===== src/rtl/dm_port_arbiter_pkg.sv =====
// Shared definitions for the MMU data-port arbiter: response owner encoding
// and the idle byte-enable value.
package dm_arb_defs;

  typedef enum logic [1:0] {
    OWNER_NONE = 2'd0,
    OWNER_M0   = 2'd1,
    OWNER_M1   = 2'd2
  } owner_e;

  localparam logic [3:0] BE_IDLE = 4'b0000;

endpackage


===== src/rtl/dm_port_arbiter_starve_timer.sv =====
// Counts consecutive refused M1 cycles and requests a forced M1 grant once
// the count reaches MAX_WAIT.
module starve_timer
  import dm_arb_defs::*;
#(
  parameter int unsigned MAX_WAIT = 4,
  parameter int unsigned CNT_W    = 8
) (
  input  logic clk,
  input  logic resetb,
  input  logic req,
  input  logic gnt,
  output logic force_grant
);

  localparam logic [CNT_W-1:0] MAX_CNT = CNT_W'(MAX_WAIT);

  logic [CNT_W-1:0] wait_cnt_q;
  logic [CNT_W-1:0] wait_cnt_d;

  always_comb begin
    wait_cnt_d = '0;
    if (req && !gnt) begin
      wait_cnt_d = (wait_cnt_q == MAX_CNT) ? MAX_CNT : wait_cnt_q + 1'b1;
    end
  end

  assign force_grant = req && (wait_cnt_q == MAX_CNT);

  always_ff @(posedge clk or negedge resetb) begin
    if (!resetb) begin
      wait_cnt_q <= '0;
    end else begin
      wait_cnt_q <= wait_cnt_d;
    end
  end

endmodule


===== src/rtl/dm_port_arbiter.sv =====
// Two-master arbiter for the single MMU data port: fixed priority to M0 with
// starvation relief for M1, and 1-cycle read response routing.
module dm_port_arbiter
  import dm_arb_defs::*;
#(
  parameter int unsigned MAX_WAIT = 4,
  parameter int unsigned CNT_W    = 8
) (
  input  logic        clk,
  input  logic        resetb,
  input  logic        m0_req,
  input  logic        m0_we,
  input  logic [31:0] m0_addr,
  input  logic [31:0] m0_wdata,
  input  logic [3:0]  m0_be,
  input  logic        m0_signed,
  output logic        m0_gnt,
  output logic        m0_rvalid,
  output logic [31:0] m0_rdata,
  input  logic        m1_req,
  input  logic        m1_we,
  input  logic [31:0] m1_addr,
  input  logic [31:0] m1_wdata,
  input  logic [3:0]  m1_be,
  input  logic        m1_signed,
  output logic        m1_gnt,
  output logic        m1_rvalid,
  output logic [31:0] m1_rdata,
  output logic [31:0] dm_addr,
  output logic [31:0] dm_di,
  output logic        dm_we,
  output logic [3:0]  dm_be,
  output logic        is_signed,
  input  logic [31:0] dm_do
);

  owner_e owner_q;
  owner_e owner_d;
  logic   force_grant;

  starve_timer #(
    .MAX_WAIT(MAX_WAIT),
    .CNT_W   (CNT_W)
  ) u_starve_timer (
    .clk        (clk),
    .resetb     (resetb),
    .req        (m1_req),
    .gnt        (m1_gnt),
    .force_grant(force_grant)
  );

  // Grants depend only on request lines, so idle payload X cannot reach them.
  always_comb begin
    m1_gnt = m1_req && (!m0_req || force_grant);
    m0_gnt = m0_req && !m1_gnt;
  end

  always_comb begin
    dm_addr   = '0;
    dm_di     = '0;
    dm_we     = 1'b0;
    dm_be     = BE_IDLE;
    is_signed = 1'b0;
    if (m0_gnt) begin
      dm_addr   = m0_addr;
      dm_di     = m0_wdata;
      dm_we     = m0_we;
      dm_be     = m0_be;
      is_signed = m0_signed;
    end else if (m1_gnt) begin
      dm_addr   = m1_addr;
      dm_di     = m1_wdata;
      dm_we     = m1_we;
      dm_be     = m1_be;
      is_signed = m1_signed;
    end
  end

  always_comb begin
    owner_d = OWNER_NONE;
    if (m0_gnt && !m0_we) begin
      owner_d = OWNER_M0;
    end else if (m1_gnt && !m1_we) begin
      owner_d = OWNER_M1;
    end
  end

  always_ff @(posedge clk or negedge resetb) begin
    if (!resetb) begin
      owner_q <= OWNER_NONE;
    end else begin
      owner_q <= owner_d;
    end
  end

  assign m0_rvalid = (owner_q == OWNER_M0);
  assign m1_rvalid = (owner_q == OWNER_M1);
  assign m0_rdata  = m0_rvalid ? dm_do : '0;
  assign m1_rdata  = m1_rvalid ? dm_do : '0;

endmodule


===== config.mk =====
export PLATFORM = ihp-sg13g2
export DESIGN_NAME = dm_port_arbiter
export DESIGN_NICKNAME = d
export VERILOG_FILES = /design/src/rtl/dm_port_arbiter_pkg.sv /design/src/rtl/dm_port_arbiter_starve_timer.sv /design/src/rtl/dm_port_arbiter.sv
export SDC_FILE = /design/constraint.sdc
export NUM_CORES = 1
export LEC_CHECK = 0
export ABC_CLOCK_PERIOD_IN_PS = 1400
export BUFFER_PORTS_ARGS = -buffer_cell sg13g2_buf_4
export CORE_ASPECT_RATIO = 1.25
export CORE_MARGIN = 22
export CORE_UTILIZATION = 34
export CTS_CLUSTER_DIAMETER = 200
export DETAILED_ROUTE_END_ITERATION = 10
export PLACE_DENSITY_LB_ADDON = 0.12
export SKIP_LAST_GASP = 1
export SLEW_MARGIN = 25
export SYNTH_ARGS = -nofsm -noshare
export SYNTH_HDL_FRONTEND = slang
export SYNTH_SLANG_ARGS = --single-unit
export TNS_END_PERCENT = 5

===== constraint.sdc =====
create_clock -name clk -period 1.4 [get_ports clk]
set_input_delay 0.28 -clock clk [delete_from_list [all_inputs] [get_ports clk]]
set_output_delay 0.28 -clock clk [all_outputs]
set_load 0.02 [all_outputs]

===== ihp-sg13g2_excerpts/config.mk =====
# Excerpt of ihp-sg13g2/config.mk
# A value set with ?= is a default, which the design's own settings replace.
export DONT_USE_CELLS += \
sg13g2_lgcp_1 \
sg13g2_sighold \
sg13g2_slgcp_1 \
sg13g2_dfrbp_2
export IO_PLACER_V ?= Metal2
export IO_PLACER_H ?= Metal3
export MIN_ROUTING_LAYER    ?= Metal2
export MAX_ROUTING_LAYER    ?= Metal5

===== ihp-sg13g2_excerpts/tech.lef =====
# Excerpt of ihp-sg13g2/lef/sg13g2_tech.lef
LAYER Metal2
  TYPE ROUTING ;
  DIRECTION VERTICAL ;
  PITCH 0.48 ;
  WIDTH 0.20 ;
END Metal2
LAYER Metal3
  TYPE ROUTING ;
  DIRECTION HORIZONTAL ;
  PITCH 0.42 ;
  WIDTH 0.20 ;
END Metal3
LAYER Metal4
  TYPE ROUTING ;
  DIRECTION VERTICAL ;
  PITCH 0.48 ;
  WIDTH 0.20 ;
END Metal4
LAYER Metal5
  TYPE ROUTING ;
  DIRECTION HORIZONTAL ;
  PITCH 0.42 ;
  WIDTH 0.20 ;
END Metal5
# Excerpt of ihp-sg13g2/lef/sg13g2_stdcell.lef
SITE CoreSite
  CLASS CORE ;
  SIZE 0.48 BY 3.78 ;
END CoreSite

===== ihp-sg13g2_excerpts/setRC.tcl =====
# Excerpt of ihp-sg13g2/setRC.tcl
# Resistance in kohm and capacitance in pF, per um of wire. Final timing uses extracted values instead.
set_layer_rc -layer Metal2 -resistance 2.53519E-03 -capacitance 1.69121E-04
set_layer_rc -layer Metal3 -resistance 1.54329E-03 -capacitance 1.82832E-04
set_layer_rc -layer Metal4 -resistance 6.31424E-04 -capacitance 1.66454E-04
set_layer_rc -layer Metal5 -resistance 6.84051E-04 -capacitance 8.57431E-05
set_wire_rc -signal -resistance 2.07259E-03 -capacitance 1.73072E-04
set_wire_rc -clock -resistance 2.48603E-03 -capacitance 1.44812E-04

===== ihp-sg13g2_excerpts/cells.lib =====
/* Excerpt of the cell library that the flow read, with its values unchanged. It holds, for a
   selection of cell families, the type with the most instances after synthesis. It also covers part
   of the worst setup path after synthesis. Some of that path's arcs have their delay table, with
   only the index points near the path's slews and loads. Everything else is left out. */
/* ihp-sg13g2/lib/sg13g2_stdcell_typ_1p20V_25C.lib */
library (sg13g2_stdcell_typ_1p20V_25C) {
  delay_model : table_lookup;
  capacitive_load_unit (1,pf);
  leakage_power_unit : "1pW";
  time_unit : "1ns";
  voltage_unit : "1V";
  nom_temperature : 25;
  nom_voltage : 1.2;
  operating_conditions (sg13g2_stdcell_typ_1p20V_25C) {
    process : 1;
    temperature : 25;
    voltage : 1.2;
  }
  lu_table_template (TIMING_DELAY_7x7ds1) {
    variable_1 : input_net_transition;
    variable_2 : total_output_net_capacitance;
  }
  cell (sg13g2_and2_1) {
    area : 9.072;
    cell_leakage_power : 137.61;
    pin (X) {
      direction : "output";
      function : "(A*B)";
      max_capacitance : 0.3;
      timing () {
        related_pin : "B";
        timing_sense : positive_unate;
        timing_type : combinational;
        cell_fall (TIMING_DELAY_7x7ds1) {
          index_1 ("0.0186, 0.0966");
          index_2 ("0.001, 0.0234, 0.039");
          values ( \
            "0.0614448, 0.117965, 0.153018", \
            "0.0973659, 0.155017, 0.190214" \
          );
        }
      }
    }
    pin (A) {
      direction : "input";
      capacitance : 0.00254256;
    }
    pin (B) {
      direction : "input";
      capacitance : 0.00253612;
    }
  }
  cell (sg13g2_buf_1) {
    area : 7.2576;
    cell_leakage_power : 110.317;
    pin (X) {
      direction : "output";
      function : "A";
      max_capacitance : 0.3;
    }
    pin (A) {
      direction : "input";
      capacitance : 0.00226339;
    }
  }
  cell (sg13g2_buf_2) {
    area : 9.072;
    pin (X) {
      direction : "output";
      function : "A";
      max_capacitance : 0.6;
      timing () {
        related_pin : "A";
        timing_sense : positive_unate;
        timing_type : combinational;
        cell_fall (TIMING_DELAY_7x7ds1) {
          index_1 ("0.0186, 0.0966, 0.174");
          index_2 ("0.001, 0.0468");
          values ( \
            "0.0610477, 0.122568", \
            "0.0973287, 0.160149", \
            "0.121182, 0.185907" \
          );
        }
      }
    }
    pin (A) {
      direction : "input";
      capacitance : 0.00261926;
    }
  }
  cell (sg13g2_buf_8) {
    area : 23.5872;
    pin (X) {
      direction : "output";
      function : "A";
      max_capacitance : 2.4;
      timing () {
        related_pin : "A";
        timing_sense : positive_unate;
        timing_type : combinational;
        cell_rise (TIMING_DELAY_7x7ds1) {
          index_1 ("0.0186, 0.0966, 0.174");
          index_2 ("0.001, 0.1872, 0.312");
          values ( \
            "0.0558704, 0.128711, 0.172578", \
            "0.0936785, 0.167695, 0.211413", \
            "0.118276, 0.194256, 0.23788" \
          );
        }
      }
    }
    pin (A) {
      direction : "input";
      capacitance : 0.00856578;
    }
  }
  cell (sg13g2_dfrbpq_1) {
    area : 48.9888;
    cell_leakage_power : 510.516;
    pin (Q) {
      direction : "output";
      function : "IQ";
      max_capacitance : 0.3;
    }
    pin (CLK) {
      direction : "input";
      capacitance : 0.00276968;
    }
    pin (D) {
      direction : "input";
      capacitance : 0.00141962;
    }
    pin (RESET_B) {
      direction : "input";
      capacitance : 0.00508666;
    }
    ff (IQ,IQN) {
      clear : "RESET_B'";
      clocked_on : "CLK";
      next_state : "D";
    }
  }
  cell (sg13g2_nand3_1) {
    area : 9.072;
    cell_leakage_power : 87.1848;
    pin (Y) {
      direction : "output";
      function : "!(A*B*C)";
      max_capacitance : 0.3;
    }
    pin (A) {
      direction : "input";
      capacitance : 0.00287977;
    }
    pin (B) {
      direction : "input";
      capacitance : 0.00300949;
    }
    pin (C) {
      direction : "input";
      capacitance : 0.00297917;
    }
  }
  cell (sg13g2_nand4_1) {
    area : 10.8864;
    pin (Y) {
      direction : "output";
      function : "!(A*B*C*D)";
      max_capacitance : 0.3;
      timing () {
        related_pin : "B";
        timing_sense : negative_unate;
        timing_type : combinational;
        cell_fall (TIMING_DELAY_7x7ds1) {
          index_1 ("0.0186, 0.0966");
          index_2 ("0.001, 0.0234");
          values ( \
            "0.0712232, 0.249198", \
            "0.0971045, 0.281225" \
          );
        }
      }
    }
    pin (A) {
      direction : "input";
      capacitance : 0.00287103;
    }
    pin (B) {
      direction : "input";
      capacitance : 0.00301034;
    }
    pin (C) {
      direction : "input";
      capacitance : 0.00302907;
    }
    pin (D) {
      direction : "input";
      capacitance : 0.00299934;
    }
  }
  cell (sg13g2_nor2b_1) {
    area : 9.072;
    pin (Y) {
      direction : "output";
      function : "!(A+!B_N)";
      max_capacitance : 0.3;
      timing () {
        related_pin : "B_N";
        timing_sense : positive_unate;
        timing_type : combinational;
        cell_rise (TIMING_DELAY_7x7ds1) {
          index_1 ("0.0186, 0.0966");
          index_2 ("0.001, 0.0234");
          values ( \
            "0.0718906, 0.203199", \
            "0.105429, 0.236985" \
          );
        }
      }
    }
    pin (A) {
      direction : "input";
      capacitance : 0.00292348;
    }
    pin (B_N) {
      direction : "input";
      capacitance : 0.00226593;
    }
  }
  cell (sg13g2_o21ai_1) {
    area : 9.072;
    cell_leakage_power : 126.64;
    pin (Y) {
      direction : "output";
      function : "!((A1+A2)*B1)";
      max_capacitance : 0.3;
      timing () {
        related_pin : "A1";
        timing_sense : negative_unate;
        timing_type : combinational;
        cell_rise (TIMING_DELAY_7x7ds1) {
          index_1 ("0.0186, 0.0966, 0.174, 0.3294");
          index_2 ("0.001, 0.0234, 0.039");
          values ( \
            "0.0668415, 0.223627, 0.330984", \
            "0.0953483, 0.256032, 0.363672", \
            "0.113884, 0.283765, 0.391799", \
            "0.14018, 0.334521, 0.447091" \
          );
        }
      }
    }
    pin (A1) {
      direction : "input";
      capacitance : 0.00337155;
    }
    pin (A2) {
      direction : "input";
      capacitance : 0.0033406;
    }
    pin (B1) {
      direction : "input";
      capacitance : 0.00320963;
    }
  }
}

======== The excerpt's cells in the synthesized netlist ========
instances and area
  cell                          count  area (µm²)
  nand3_1                       73     662.3
  o21ai_1                       70     635.0
  and2_1                        65     589.7
  buf_1                         32     232.2
  dfrbpq_1                      10     489.9
  nor2b_1                       5      45.4
  nand4_1                       2      21.8
  buf_8                         1      23.6
  buf_2                         1      9.1
  types not in the excerpt (8)  100    836.4
  all cells                     359    3545.3

======== Worst setup path after synthesis, arc by arc ========
Ideal clock, no wire load.
start of the path
  path kind ............................... in2out
  arrival at the input port ............... 0.2800 ns
arc by arc
  cell     pins      edges         slew at the input (ns)  load (pF)  cell delay (ns)  arrival at the output (ns)
  buf_8    A to X    rise to rise  0.0000                  0.0242     0.0559           0.3359
  nor2b_1  B_N to Y  rise to rise  0.0247                  0.0031     0.0869           0.4228
  nand4_1  B to Y    rise to fall  0.0494                  0.0026     0.0941           0.5169
  buf_2    A to X    fall to fall  0.0712                  0.0210     0.1128           0.6296
  and2_1   B to X    fall to fall  0.0459                  0.0058     0.0862           0.7158
  buf_1    A to X    fall to fall  0.0302                  0.0486     0.1693           0.8851
  o21ai_1  A1 to Y   fall to rise  0.1552                  0.0200     0.2516           1.1367
at the end point
  arrival ................................. 1.1367 ns
  data required time ...................... 1.1200 ns
  slack ................................... -0.0167 ns

==> results.md <==
- Full die area: 21400 um^2
- Leak: ~0.22 uW
- CTS clk-pin slew, worst paths: roughly 0.04 ns
- Worst setup EP type: output port
- Fin crit share: 105%
- Number of port buffers: 313
- Vias per cell: between 5 and 6
- Clock latency on the worst-skew pair: 0.16 ns
- Grt total ovfl: 0
- Commonest non-fill, non-tap cell in the layout: buf_4
- Initial core utilization: 34.3%
- DRT iter0 DRCs: slightly below 200
- Worst Hold End: owner_q[0]
- Hold crit path type: in2reg
- Critical path arrival: 1.20 ns
- Required time of the worst setup path: 1.12 ns
- Maximum clock frequency: 677 MHz
- Reg2reg setup slack: 0.33 ns
- Hold Path Stages: 2
- Library cells used by synthesis: 17
- CTS Buf Count: 3
- FF-to-FF Start: u_starve_timer.wait_cnt_q[1]
- Routed vias: 3659
- Gp weighted congestion: 0.676
- Syn. warnings: 1
- Clock tree buffer depth: 2
- Share of layout cells above drive strength 1: 48.7%
- P_sw: 459 uW
- Mapped Cells: between 300 and 400
- Crit path cell chain: nor2_1 -> nand4_1 -> and2_2 -> buf_4 -> buf_4 -> o21ai_1 -> buf_4
- RSZ-0062 raised after global routing: yes
- Sequential share of the synthesized area: between 10% and 20%
- Worst vdd ir: around 0.0016 V
- Chip Width: 135 um
- Worst setup margin: -0.0765 ns
- Final Hold Fails: 0
- Slew margin rel.: 91.1%
- Nets: 889
- Switching share of power: 31.6%
- Rows: 30
- Hold Crit Start: m0_we
- First-pass iteration count of the detailed router: 4
- Number of global-route vias before repair: approximately 3600
- Final Power: 1450 uW
- Comb pwr share: 63.6%
- Status: finished with violations
- Sequential share of power: 27.1%
- Failing checks: setup timing
- Metal4 routed WL: 738 um
- Core Util, Final: 82.5%
- Hold WS: 0.237 ns
- DR WL Metal3: 9580 um
- CTS tree: built
- Largest net degree at the start of global routing: 9
- Post-Route WL: 21000 um
- Max stage delay on crit path: 0.22 ns
- Syn_area_per_cell: ~10 um^2
- Cell depth of the worst setup path: 7
- Inserted Diodes: 0
- Tap cell count: 0
- H-tree levels: 1
- CP top delay family: simple AND/OR/NAND/NOR gates
- Final setup fails: 65
- Crit-path most repeated cell: buf_4
- Total GRT Usage: 13.0%
- Syn-to-layout area delta: 141%
- Fin cells: just over 700
- Syn Nets: 535
- Worst r2r dst: u_starve_timer.wait_cnt_q[6]
- CP Max Fanout: 8
- Placed instance count: 708
- IO Count: 314
- Fin Setup TNS: -2.86 ns
- Tmin final: 1.48 ns
- Area of the mapped netlist: approximately 3500 um^2
- Slew @ Worst Pin: 0.224 ns
- First-pass GRT wire length: 29100 um
- Max-slew violation count: 0
- Post-synthesis register bit count: 10
- Maxcap violations: 0
- Residual DRC count: 0
- Worst-path cell with the longest stage delay: dfrbpq_1
- Post-DRT Antenna Nets: 0
- WS Path Type: reg2out
- DRT Metal2 WL: 10700 um
- DP HPWL: between 15000 and 20000 um
- Clock Power Share: around a tenth
- # Post-CTS Setup Buffers: 0
- Initial antenna violation count: 0
- Core Footprint: roughly 10000 um^2
- Clk sink count: 10
- Chip Height: between 150 and 200 um
- Worst r2r path cells: 7
- Max-fanout violation count: 0
- Clock Root Buffer: buf_4
- Pint: between 900 and 1000 uW
- Avg WL per Cell: 29.5 um
- Commonest non-fill, non-tap cells in the layout: buf_4, nand3_1, nand2_1
- Critical Path Start Type: register
- Critical path buffer and inverter count: 3
- Clock skew: approximately 0.0015 ns
- Number of hold buffers added after CTS: 0
- Cell Pwr Density: 170 nW/um^2
==> kinds of logic (layout without fill, tap and decap cells) <==
logic type | count (synthesis) | count (layout) | synth area share (%)
flip-flops | 10 | 10 | 13.8
buffers and inverters | 42 | 394 | 10.5
XOR/XNOR | 7 | 7 | 2.87
AO/OA/AOI/OAI | 70 | 70 | 17.9
AND/OR/NAND/NOR | 230 | 230 | 54.9
==> registers in the layout (all words and copies together) (netlist names) <==
signal,count
owner_q,2
u_starve_timer.wait_cnt_q,8
==> cell usage after synthesis (all sizes together) <==
cell / number / area share (%)
and4: 1 / 0.41
and2: 65 / 17
nor2b: 5 / 1.3
nand2: 72 / 15
nor2: 10 / 2.0
nand4: 2 / 0.61
o21ai: 70 / 18
buf: 41 / 10
inv: 1 / 0.15
xor2: 5 / 2.0
xnor2: 2 / 0.82
dfrbpq: 10 / 14
nand3: 73 / 19
nor3: 2 / 0.51
==> final cells by class <==
class                      count  area (um^2)
inverter                       1         5.44
fill                         458         1810
timing repair buffer         390         5300
multi-input combinational    307         2700
clock buffer                   3         43.5
sequential                    10          492
==> per-layer routing <==
metal,GRT usage (%),share of wire [%],vias to the layer above
Metal5,0,0,-
Metal4,0.0912,3.5,0
Metal3,20.1,46,82
Metal2,33.4,51,1667
Metal1,-,-,1910
==> timing repair <==
item | in CTS | in global routing
endpoints found under the setup margin | 72 | 80
pin swaps | 5 | 3
resized for setup | 10 | 2
==> power groups by stage <==
stage	Combinational (uW)	Sequential, uW	Clock [uW]
detailed placement	921	398	0
floorplan	318	398	0
finish	923	394	136
global placement	899	397	0
global route	982	393	152
CTS	927	393	139
==> how the worst max path moves through the flow <==
| stage | end | slack, ns | start |
|---|---|---|---|
| finish | dm_di[15] | -0.08 | u_starve_timer.wait_cnt_q[1] |
| detailed placement | dm_di[2] | -0.07 | m1_req |
| CTS | dm_be[1] | -0.06 | u_starve_timer.wait_cnt_q[2] |
| global route | dm_addr[8] | -0.15 | u_starve_timer.wait_cnt_q[2] |
| global placement | dm_addr[7] | -0.02 | m1_req |
| floorplan | dm_addr[0] | 0.009 | m1_req |
==> stage by stage <==
| stage | setup WS (ns) | area [um^2] |
|---|---|---|
| after floorplan | 0.00884 | 3550 |
| after global placement | -0.0218 | 8450 |
| after detailed placement | -0.0738 | 8450 |
| after CTS | -0.0599 | 8530 |
| after global routing | -0.145 | 8540 |
| final | -0.0765 | 8540 |
Power figures use the tool's default switching activity.
